[src/rtl/game_sequencer.sv]
`default_nettype none
// ============================================================================
//  Module   : game_sequencer
//  Purpose  : Pong game controller. Steps the play field through menu, serve,
//             rally, point pause and game over. Keeps both scores and detects
//             the win against a target score chosen in the menu.
//  Revision : 1.0 - initial release
// ============================================================================
module game_sequencer #(
   parameter int WIN_A        = 5,
   parameter int WIN_B        = 11,
   parameter int POINT_FRAMES = 60
) (
   input  logic       clk,
   input  logic       reset,
   input  logic       frame_tick,
   input  logic       btn_launch,
   input  logic       btn_up,
   input  logic       btn_down,
   input  logic       left_hit,
   input  logic       right_hit,
   output logic [2:0] state,
   output logic       menu_sel,
   output logic       ball_reset,
   output logic       play_en,
   output logic       serve_side,
   output logic [4:0] score_p1,
   output logic [4:0] score_p2,
   output logic       game_over,
   output logic       winner
);

   // The pause counter only has to reach POINT_FRAMES-1.
   localparam int            c_cnt_w   = (POINT_FRAMES > 1) ? $clog2(POINT_FRAMES) : 1;
   localparam logic [c_cnt_w-1:0] c_last = c_cnt_w'(POINT_FRAMES - 1);
   localparam logic [4:0]    c_win_a   = 5'(WIN_A);
   localparam logic [4:0]    c_win_b   = 5'(WIN_B);
   localparam logic [4:0]    c_max     = 5'd31;

   typedef enum logic [2:0] {
      ST_MENU  = 3'd0,
      ST_START = 3'd2,
      ST_PLAY  = 3'd3,
      ST_POINT = 3'd4,
      ST_OVER  = 3'd5
   } state_t;

   state_t               r_state;
   logic                 r_menu_sel;
   logic                 r_serve_side;
   logic [4:0]           r_score_p1;
   logic [4:0]           r_score_p2;
   logic                 r_winner;
   logic [4:0]           r_target;
   logic [c_cnt_w-1:0]   r_frame_cnt;

   // Button bit order: [0] launch, [1] up, [2] down
   logic [2:0]           r_sync1;
   logic [2:0]           r_sync2;
   logic [2:0]           r_prev;
   logic [2:0]           w_press;
   logic                 w_launch;
   logic                 w_up;
   logic                 w_down;

   // Two-flop synchronizer plus previous-value flop for rising-edge detection
   always_ff @(posedge clk or posedge reset) begin
      if (reset) begin
         r_sync1 <= 3'b000;
         r_sync2 <= 3'b000;
         r_prev  <= 3'b000;
      end else begin
         r_sync1 <= {btn_down, btn_up, btn_launch};
         r_sync2 <= r_sync1;
         r_prev  <= r_sync2;
      end
   end

   assign w_press  = r_sync2 & ~r_prev;
   assign w_launch = w_press[0];
   assign w_up     = w_press[1];
   assign w_down   = w_press[2];

   // Game state machine with registered score, serve, menu and winner outputs
   always_ff @(posedge clk or posedge reset) begin
      if (reset) begin
         r_state      <= ST_MENU;
         r_menu_sel   <= 1'b0;
         r_serve_side <= 1'b0;
         r_score_p1   <= 5'd0;
         r_score_p2   <= 5'd0;
         r_winner     <= 1'b0;
         r_target     <= c_win_a;
         r_frame_cnt  <= '0;
      end else begin
         case (r_state)
            ST_MENU: begin
               // Simultaneous up and down presses cancel out
               if (w_up && !w_down) begin
                  r_menu_sel <= 1'b0;
               end else if (w_down && !w_up) begin
                  r_menu_sel <= 1'b1;
               end
               if (w_launch) begin
                  r_target     <= r_menu_sel ? c_win_b : c_win_a;
                  r_score_p1   <= 5'd0;
                  r_score_p2   <= 5'd0;
                  r_serve_side <= 1'b0;
                  r_state      <= ST_START;
               end
            end
            ST_START: begin
               if (w_launch) begin
                  r_state <= ST_PLAY;
               end
            end
            ST_PLAY: begin
               // Left wall wins a tie so a double hit never scores twice
               if (left_hit) begin
                  if (r_score_p2 != c_max) begin
                     r_score_p2 <= r_score_p2 + 5'd1;
                  end
                  r_serve_side <= 1'b0;
                  r_frame_cnt  <= '0;
                  r_state      <= ST_POINT;
               end else if (right_hit) begin
                  if (r_score_p1 != c_max) begin
                     r_score_p1 <= r_score_p1 + 5'd1;
                  end
                  r_serve_side <= 1'b1;
                  r_frame_cnt  <= '0;
                  r_state      <= ST_POINT;
               end
            end
            ST_POINT: begin
               if (frame_tick) begin
                  if (r_frame_cnt == c_last) begin
                     if ((r_score_p1 >= r_target) || (r_score_p2 >= r_target)) begin
                        r_winner <= (r_score_p2 >= r_target);
                        r_state  <= ST_OVER;
                     end else begin
                        r_state  <= ST_START;
                     end
                  end else begin
                     r_frame_cnt <= r_frame_cnt + c_cnt_w'(1);
                  end
               end
            end
            ST_OVER: begin
               if (w_launch) begin
                  r_state <= ST_MENU;
               end
            end
            default: begin
               r_state <= ST_MENU;
            end
         endcase
      end
   end

   assign state      = r_state;
   assign menu_sel   = r_menu_sel;
   assign serve_side = r_serve_side;
   assign score_p1   = r_score_p1;
   assign score_p2   = r_score_p2;
   assign winner     = r_winner;

   // Phase strobes come straight off the state register
   assign ball_reset = (r_state == ST_START);
   assign play_en    = (r_state == ST_PLAY);
   assign game_over  = (r_state == ST_OVER);

endmodule
`default_nettype wire

[config.mk]
export PLATFORM = ihp-sg13g2
export DESIGN_NAME = game_sequencer
export DESIGN_NICKNAME = d
export VERILOG_FILES = /design/src/rtl/game_sequencer.sv
export SDC_FILE = /design/constraint.sdc
export NUM_CORES = 1
export LEC_CHECK = 0
export ABC_AREA = 1
export BUFFER_PORTS_ARGS = -buffer_cell sg13g2_buf_2
export CORE_UTILIZATION = 55
export DETAILED_ROUTE_END_ITERATION = 8
export PLACE_DENSITY = 0.79
export SLEW_MARGIN = 20
export SYNTH_ARGS = -nofsm -noshare
export SYNTH_HDL_FRONTEND = slang
export SYNTH_SLANG_ARGS = --single-unit
[constraint.sdc]
create_clock -name clk -period 2.8 [get_ports clk]
set_clock_uncertainty 0.2 [all_clocks]
set_input_delay 0.14 -clock clk [delete_from_list [all_inputs] [get_ports clk]]
set_output_delay 0.14 -clock clk [all_outputs]
set_load 0.1 [all_outputs]
==> results.ini, run 1 <==
[outcome]
status = completed

[place]
port-buffer-count = 26
dp_hpwl_mm = 3.66
place.gp.congestion = 0.501

[route]
ant_nets = 0
first_iter_violations = 111
vias = 1383
wire_per_inst_um = 19.6
dr.pass1.iters = 4
drt-total-wl_mm = 4.89
vias_per_cell = 5.55
drc_errors = 0

[clocking]
root_buffer = buf_4
cts_tree = built
clock_latency_ns = 0.22
clk_pin_slew_ns = 0.04
cts_made_buffers = 9
cts_buffer_depth = 2
cts_setup_buffers = 0
cts.sinks = 33
h-tree-depth = 3

[global_route]
grt_pass1_wl_mm = 8.33
grtUsagemetal3 = 0.0973
grt_pass1_vias = 1441
metal4_usage = 0.00202
grt_use_metal2 = 0.164
grt_antenna_before_repair = 0
grt_overflow = 0
grt_max_degree = 9
top_usage_layer = Metal2
track_usage = 0.0635

[synth]
synth_seq_area_share = 0.541
post_synth.cell_area_avg_um2 = 15.3
ys_seq_elements = 33
netlist_area_um2 = 2990
synthesis.nets = 203
ys_types = 24
syn_inst = 195
yosysWarnings = 1

[timing]
fin_tns_setup_ns = 0
finalHoldViolations = 0
rsz0062_at_grt = no
post-route-period-util = 0.579
setup_violations = 0
period_needed_ns = 1.62
whs_ns = 0.00787
fmax_ghz = 0.617
slew_headroom = 0.862
slew_violations = 0
worst_slew_pin_slew_ns = 0.346
drv_fanout = 0

[worst_setup_path]
r2r_start = state[0]
worstPathCellList = nand3_1 > nor2_2 > nand2_2 > dlygate4sd3_1 > o21ai_1
crit_path_start = state[0]
path_class = flop to flop
slowest_delay_ns = 0.39
worstPathMaxFanout = 8
reg2reg_to = serve_side
start_kind = flop
ff2ff_path_depth = 5
cp.required_ns = 2.69
cp.depth = 5
end_kind = flop
crit_buf_inv = 1
crit_arrival_ns = 1.51
critical_path.top_delay_family = simple AND/OR/NAND/NOR gates
cp-endpoint = serve_side
reg2reg_setup_slack_ns = 1.18
slowest_stage = dlygate4sd3_1

[cells_and_area]
antenna_cells = 0
area_delta_synth_final_pct = 18.9
fill_cells = 268
final_layout_size_suffix_gt1_frac = 0.225
multiInputGateArea_um2 = 1210
ff_latch_area_um2 = 1620
fin_nets = 252
layout.cells.most_common = nand2_1
final_cell_mix = nand2_1 (36), dfrbpq_1 (33), buf_2 (26), inv_1 (25), nor2_1 (20)

[power]
p_total_mw = 1.85
p_leak_nw = 126
irDropWorstVdd_mv = 4.44
power_density_nw_per_um2 = 519

[die]
dieWidth_um = 109
start_util = 0.567
rows = 19
die-area_um2 = 11800
boundaryPins = 27
coreArea_um2 = 5270
die_h_um = 109
tap-cell-count = 0

[worst_hold_path]
hold_path.class = flop to flop

[job]
cap_violations = 0

-- where the power goes --
group / internal [mW] / switching (mW) / total [mW]
registers: 0.788 / 0.0769 / 0.865
clock network: 0.125 / 0.118 / 0.243
logic: 0.178 / 0.561 / 0.739
total: 1.09 / 0.756 / 1.85
-- sequential cells by signal (all words and copies together), names as in the netlist --
signal,count
menu_sel,1
serve_side,1
winner,1
score_p1,5
r_prev,3
r_frame_cnt,6
score_p2,5
state,3
r_sync2,3
r_sync1,3
r_target,2
-- through the flow --
stage          cells  instance area (um2)   util  setup slack (ns)
3_3_place_gp     224                 3240  0.614              1.35
5_1_grt          249                 3560  0.674              1.09
4_1_cts          249                 3560  0.674              1.20
2_1_floorplan    195                 2990      -             0.571
6_report         249                 3560  0.674              1.18
3_5_place_dp     224                 3240  0.614              1.26
-- cells by family after synthesis --
logic type | after synthesis | share of synthesized area
simple gates | 99 | 0.283
compound gates | 37 | 0.116
flops | 33 | 0.541
buf+inv | 25 | 0.0558
xor+xnor | 1 | 0.00485
-- layer usage --
layer,part of all wire,routed length [um],vias up
Metal1,-,-,763
Metal2,0.54,2660,595
Metal5,0.0018,9,-
Metal4,0.020,100,3
Metal3,0.43,2110,22
-- synthesized netlist by cell type --
cell type	number	share of area
nor2_2	4	0.015
nand2b_2	1	0.0049
buf_4	1	0.0049
nand4_1	1	0.0036
nor3_1	4	0.012
a21oi_1	14	0.042
and3_1	1	0.0042
dfrbpq_1	33	0.54
or2_1	1	0.0030
nor2b_1	4	0.012
nor2_1	20	0.049
xor2_1	1	0.0049
nand2_1	36	0.087
nand2b_1	4	0.012
inv_2	3	0.0073
inv_4	3	0.011
o21ai_1	19	0.058
a21oi_2	1	0.0049
nand3_1	13	0.039
nor3_2	2	0.011
inv_1	18	0.033
nand3b_1	1	0.0042
nand2_2	7	0.025
a22oi_1	3	0.011
-- timing repair --
item | CTS | global route
hold buffers | 9 | 0
setup endpoints to repair | 0 | 0
endpoints found under the hold margin | 10 | 0
resized for setup | 0 | 0
-- final cells by class --
cell class | count | share of cell area
clock buffers | 9 | 0.0367
repair buffers | 39 | 0.116
inverters | 24 | 0.0429
flip-flops and latches | 33 | 0.455
multi-input cells | 137 | 0.339
clock inverters | 7 | 0.0107
-- worst min-delay path by stage --
stage / from / to / slack, ns / cells past startpoint
3_3_place_gp: r_sync1[2] / r_sync2[2] / -0.02 / 0
3_5_place_dp: r_sync1[2] / r_sync2[2] / -0.01 / 0
2_1_floorplan: btn_launch / r_sync1[0] / -0.03 / 0
5_1_grt: r_sync2[2] / r_prev[2] / 0.02 / 0
6_report: r_sync2[2] / r_prev[2] / 0.008 / 0
4_1_cts: r_sync2[2] / r_prev[2] / 0.01 / 0
Power figures use the tool's default switching activity.
==> run 2, diff against run 1 <==
==> constraint.sdc (replaced) <==
create_clock -name clk -period 1.65 [get_ports clk]
set_clock_uncertainty 0.2 [all_clocks]
set_input_delay 0.0825 -clock clk [delete_from_list [all_inputs] [get_ports clk]]
set_output_delay 0.0825 -clock clk [all_outputs]
set_load 0.1 [all_outputs]
==> run 2 against run 1 <==
  * Worst hold slack better by 0.0018 ns
  * Clock power is 70% higher
  * Via count grew 3.0%
  * Final cell count rose by 2.4%
  * Sequential share of layout area fell by 0.84 points
  * Fmax increased by 12%
  * Routed wire length decreased by 0.35%
==> results.ini, run 2 (synthesis results as in run 1) <==
[outcome]
status = completed

[route]
route.metal4.wl_um = 165  ; +65%
dr_wl_metal3_mm = 2.09  ; -1.2%
ant_nets = 0  ; unchanged
drc_errors = 0  ; unchanged
drt-total-wl_mm = 4.87  ; -0.35%
wire_per_inst_um = 19.1  ; -2.7%
vias = 1424  ; +3.0%
vias_per_cell = 5.58  ; +0.54%
wl_metal2_mm = 2.62  ; -1.8%
dr.pass1.iters = 4  ; unchanged
first_iter_violations = 102  ; -8.1%

[worst_setup_path]
crit_top_cell = nand3_1
end_kind = flop
slowest_delay_ns = 0.28  ; -0.11 ns
path_class = flop to flop
worstPathCellList = nand3_1 > buf_1 > inv_4 > nand3_1 > nand2_2 > nand3_1 > o21ai_1
r2r_start = state[0]
worstPathMaxFanout = 8  ; unchanged
crit_arrival_ns = 1.33  ; -0.18 ns
start_kind = flop
reg2reg_setup_slack_ns = 0.20  ; -0.98 ns
cp.required_ns = 1.53  ; -1.16 ns
ff2ff_path_depth = 7  ; +2
slowest_stage = dfrbpq_1
reg2reg_to = score_p2[2]

[clocking]
cts_tree = built
root_buffer = buf_4
cts.sinks = 33  ; unchanged
cts_made_buffers = 9  ; unchanged
clock_latency_ns = 0.22  ; about the same
post_cts_resized = 0  ; unchanged
cts_buffer_depth = 2  ; unchanged
clk_pin_slew_ns = 0.04  ; about the same
postCtsHoldBufs = 11  ; +2
h-tree-depth = 3  ; unchanged
cts_setup_buffers = 0  ; unchanged

[cells_and_area]
fin_nets = 258  ; +2.4%
final_cell_mix = nand2_1 (36), dfrbpq_1 (32), buf_2 (26), inv_1 (25), nor2_1 (20)
layout.cells.most_common = nand2_1
layout.cells.non_filler = 255  ; +2.4%
final_util = 0.688  ; +0.0134
largest_register_ffs = 6  ; unchanged
regMostFlops = r_frame_cnt
final_layout_size_suffix_gt1_frac = 0.231  ; +0.00647
fin_area_um2 = 3630  ; +2.0%
antenna_cells = 0  ; unchanged
area_delta_synth_final_pct = 21.3

[timing]
fmax_ghz = 0.691  ; +12%
finalHoldViolations = 0  ; unchanged
whs_ns = 0.00970  ; +0.00183 ns
period_needed_ns = 1.45  ; -0.173 ns
worst_slew_pin_slew_ns = 0.240  ; -0.105 ns
setup_violations = 0  ; unchanged
fin_tns_setup_ns = 0  ; unchanged
slew_headroom = 0.904  ; +0.0420
post-route-period-util = 0.878  ; +0.299
slew_violations = 0  ; unchanged
rsz0062_at_grt = no
setup_ws_ns = 0.202  ; -0.977 ns
drv_fanout = 0  ; unchanged

[die]
tap-cell-count = 0  ; unchanged
die_h_um = 109  ; unchanged
die-area_um2 = 11800  ; unchanged
start_util = 0.567  ; unchanged
rows = 19  ; unchanged
dieWidth_um = 109  ; unchanged
boundaryPins = 27  ; unchanged
coreArea_um2 = 5270  ; unchanged

[worst_hold_path]
hold_end = r_prev[1]
min-delay-start = r_sync2[1]
hold_path_depth = 0  ; unchanged
hold_path.class = flop to flop

[job]
cap_violations = 0  ; unchanged

[place]
placed_area_um2 = 3280  ; +1.2%
place_inst = 228  ; +1.8%
pre_cts_ws_ns = 0.234  ; -1.02 ns
dp_hpwl_mm = 3.52  ; -4.0%
port-buffer-count = 26  ; unchanged
place.gp.congestion = 0.493  ; -1.7%

[power]
p_sw_frac = 0.408  ; -0.00116
irDropWorstVdd_mv = 15.4  ; +250%
p_total_mw = 3.15  ; +71%
intPower_mw = 1.87  ; +71%
p_sw_mw = 1.29  ; +70%
clkPwrFrac = 0.131  ; about the same
pwr-share-comb = 0.403  ; +0.003
power_density_nw_per_um2 = 869  ; +67%
p_leak_nw = 124  ; -1.7%
seq_power_share = 0.467  ; about the same

[global_route]
grt_pass1_vias = 1389  ; -3.6%
grt_pass1_wl_mm = 7.97  ; -4.3%
grt_max_degree = 9  ; unchanged
grt_antenna_before_repair = 0  ; unchanged
grt_overflow = 0  ; unchanged
track_usage = 0.0609  ; -0.00267

## run 2: cell count changes in the layout (fill, tap and decap cells not counted)
cell	previous run	this run
and3_1	1	0
and3_2	0	1
buf_1	4	8
dfrbpq_1	33	32
dfrbpq_2	0	1
dlygate4sd3_1	9	11
nor3_1	4	3
nor3_2	2	3
## run 2: critical path, delay by kind of cell, from the launching register on
kind,cells,cell delay [ns]
AOI/OAI and AO/OA,1,0.05
buffers and inverters,2,0.22
and+or+nand+nor,4,0.55
DFF,1,0.28
## run 2: layer usage
layer   GRT usage  part of all wire  up-vias
Metal1          -                 -      772
Metal2      0.158              0.54      615
Metal3     0.0943              0.43       37
Metal4          0             0.034        0
Metal5          0                 0        -
## run 2: final cells by class
cell class,count,area [um2]
Clock buffer,9,131
Inverter,24,152
Fill cell,264,1650
Clock inverter,7,38.1
Multi-Input combinational cell,137,1210
Sequential cell,33,1620
Timing Repair Buffer,45,474
## run 2: power by group through the flow
stage                     Combinational [mW]  Clock [mW]  Sequential, mW
after detailed placement                1.24           0            1.48
after floorplan                        0.572           0            1.91
after CTS                               1.27       0.423            1.47
after global placement                  1.24           0            1.47
after global routing                    1.37       0.462            1.49
final                                   1.27       0.412            1.47
## run 2: worst max-delay path by stage
stage	to	start	slack, ns	depth (start not counted)
after floorplan	score_p2[2]	state[0]	0.003	7
after global placement	score_p2[2]	state[0]	0.30	7
after detailed placement	score_p2[3]	state[0]	0.23	7
after CTS	score_p2[2]	state[0]	0.22	7
after global routing	score_p2[2]	state[0]	0.08	7
final	score_p2[2]	state[0]	0.20	7
==> run 3, diff against run 2 <==
==> constraint.sdc (replaced) <==
create_clock -name clk -period 1.5 [get_ports clk]
set_clock_uncertainty 0.2 [all_clocks]
set_input_delay 0.15 -clock clk [delete_from_list [all_inputs] [get_ports clk]]
set_output_delay 0.15 -clock clk [all_outputs]
set_load 0.1 [all_outputs]
==> run 3 against run 2 <==
  * Global-route usage unchanged
  * Clock power is 10% higher
  * Final cell count down 0.78%
  * Worst hold slack got worse by 0.0069 ns
  * Die area stayed put
  * Non-clock buffer count shrank 2
  * Cell area is essentially flat
  * Core utilization is essentially flat
  * Sequential power up 11%
  * Sequential share of layout area is 0.37 points higher
  * Critical path type is now flop to output pin
==> results.ini, run 3 (synthesis results as in run 1) <==
[worst_setup_path]
path_class = flop to output pin
end_kind = output pin
cp.required_ns = 1.15  ; -0.38 ns
reg2reg_to = score_p2[3]
worstPathMaxFanout = 8  ; unchanged
crit_arrival_ns = 1.05  ; -0.28 ns
r2r_start = state[0]
start_kind = flop
reg2reg_setup_slack_ns = 0.13  ; -0.07 ns
ff2ff_path_depth = 7  ; unchanged

[die]
boundaryPins = 27  ; unchanged
coreArea_um2 = 5270  ; unchanged
dieWidth_um = 109  ; unchanged
tap-cell-count = 0  ; unchanged
start_util = 0.567  ; unchanged
rows = 19  ; unchanged
die_h_um = 109  ; unchanged
die-area_um2 = 11800  ; unchanged

[cells_and_area]
largest_register_ffs = 6  ; unchanged
antenna_cells = 0  ; unchanged
fill_cells = 260  ; -1.5%
final_cell_mix = nand2_1 (36), buf_2 (27), inv_1 (25), dfrbpq_1 (25), nor2_1 (20)
area_delta_synth_final_pct = 21.2  ; about the same
final_layout_size_suffix_gt1_frac = 0.269  ; +0.0374
fin_nets = 256  ; -0.78%
regMostFlops = r_frame_cnt
layout.cells.most_common = nand2_1

[route]
dr_wl_metal3_mm = 2.16  ; +3.5%
dr.pass1.iters = 4  ; unchanged
ant_nets = 0  ; unchanged
routed.top_layer = Metal4
route.metal4.wl_um = 98  ; -41%
wire_per_inst_um = 18.9  ; -1.1%
drc_errors = 0  ; unchanged
vias = 1386  ; -2.7%
first_iter_violations = 63  ; -38%
vias_per_cell = 5.48  ; -1.9%
drt-total-wl_mm = 4.78  ; -1.9%
wl_metal2_mm = 2.52  ; -3.7%

[clocking]
clock_latency_ns = 0.22  ; about the same
h-tree-depth = 3  ; unchanged
cts_tree = built
cts_made_buffers = 9  ; unchanged
cts.sinks = 33  ; unchanged
root_buffer = buf_4
clk_pin_slew_ns = 0.04  ; about the same
cts_setup_buffers = 0  ; unchanged
cts_buffer_depth = 2  ; unchanged

[power]
seq_power_share = 0.469  ; +0.002
intPower_mw = 2.07  ; +11%
irDropWorstVdd_mv = 12.0  ; -22%
p_sw_frac = 0.405  ; -0.00275
p_sw_mw = 1.41  ; +9.6%
clkPwrFrac = 0.131  ; about the same
p_total_mw = 3.48  ; +10%
pwr-share-comb = 0.400  ; -0.003
power_density_nw_per_um2 = 959  ; +10%
p_leak_nw = 124  ; about the same

[global_route]
grt_antenna_before_repair = 0  ; unchanged
grt_overflow = 0  ; unchanged
track_usage = 0.0609  ; unchanged
grt_max_degree = 9  ; unchanged
grt_pass1_wl_mm = 7.99  ; +0.28%
grt_pass1_vias = 1423  ; +2.4%

[worst_hold_path]
hold_path_depth = 0  ; unchanged
hold_path.class = flop to flop
hold_end = r_sync2[0]
min-delay-start = r_sync1[0]

[timing]
finalHoldViolations = 0  ; unchanged
post-route-period-util = 0.935
rsz0062_at_grt = no
setup_violations = 0  ; unchanged
period_needed_ns = 1.40
slew_violations = 0  ; unchanged
fmax_ghz = 0.713
drv_fanout = 0  ; unchanged
slew_headroom = 0.907  ; +0.00245
worst_slew_pin_slew_ns = 0.234  ; -0.00616 ns
whs_ns = 0.00276  ; -0.00694 ns

[outcome]
status = completed

[place]
place.gp.congestion = 0.513  ; +4.1%
port-buffer-count = 26  ; unchanged
dp_hpwl_mm = 3.55  ; +0.97%

[job]
cap_violations = 0  ; unchanged

-- run 3: metal layers --
metal,GRT usage,vias up
Metal1,-,775
Metal2,0.153,592
Metal3,0.0979,19
Metal4,0,0
Metal5,0,-
-- run 3: how the worst max path moves through the flow --
stage,from,to
floorplan,state[1],state[0]
global placement,state[0],score_p2[3]
detailed placement,state[0],score_p2[2]
CTS,state[0],play_en
global route,state[0],play_en
finish,state[0],play_en
-- run 3: power by group through the flow --
stage / clock network [mW] / logic, mW / registers [mW]
after CTS: 0.469 / 1.40 / 1.63
after global placement: 0 / 1.38 / 1.64
final: 0.455 / 1.39 / 1.63
after detailed placement: 0 / 1.37 / 1.65
after global routing: 0.504 / 1.49 / 1.65
after floorplan: 0 / 0.627 / 2.11
-- run 3: what timing repair did --
item / CTS / global route
resized for setup: 0 / 0
hold buffers: 9 / 0
endpoints found under the hold margin: 8 / 0
-- run 3: area by class of cell --
type	count	area (um2)	area share
inverter	24	152	0.0420
multi-input combinational	137	1210	0.335
clock buffer	9	131	0.0360
sequential	33	1630	0.450
timing repair buffer	43	459	0.127
clock inverter	7	38.1	0.0105
-- run 3: metrics by stage --
| step | util | setup slack, ns | cell area, um2 | std cells | setup TNS [ns] |
|---|---|---|---|---|---|
| global placement | 0.627 | 0.201 | 3310 | 228 | 0 |
| detailed placement | 0.627 | 0.135 | 3310 | 228 | 0 |
| CTS | 0.687 | 0.0745 | 3630 | 253 | 0 |
| finish | 0.687 | 0.0974 | 3630 | 253 | 0 |
| global route | 0.687 | 0.00628 | 3630 | 253 | 0 |
| floorplan | - | -0.0152 | 3010 | 195 | -0.0152 |
-- run 3: critical path, stage by stage, from the launching register on --
cell      delay [ns]
dfrbpq_2        0.24
nand3_1         0.14
buf_1           0.17
inv_4           0.07
buf_2           0.22
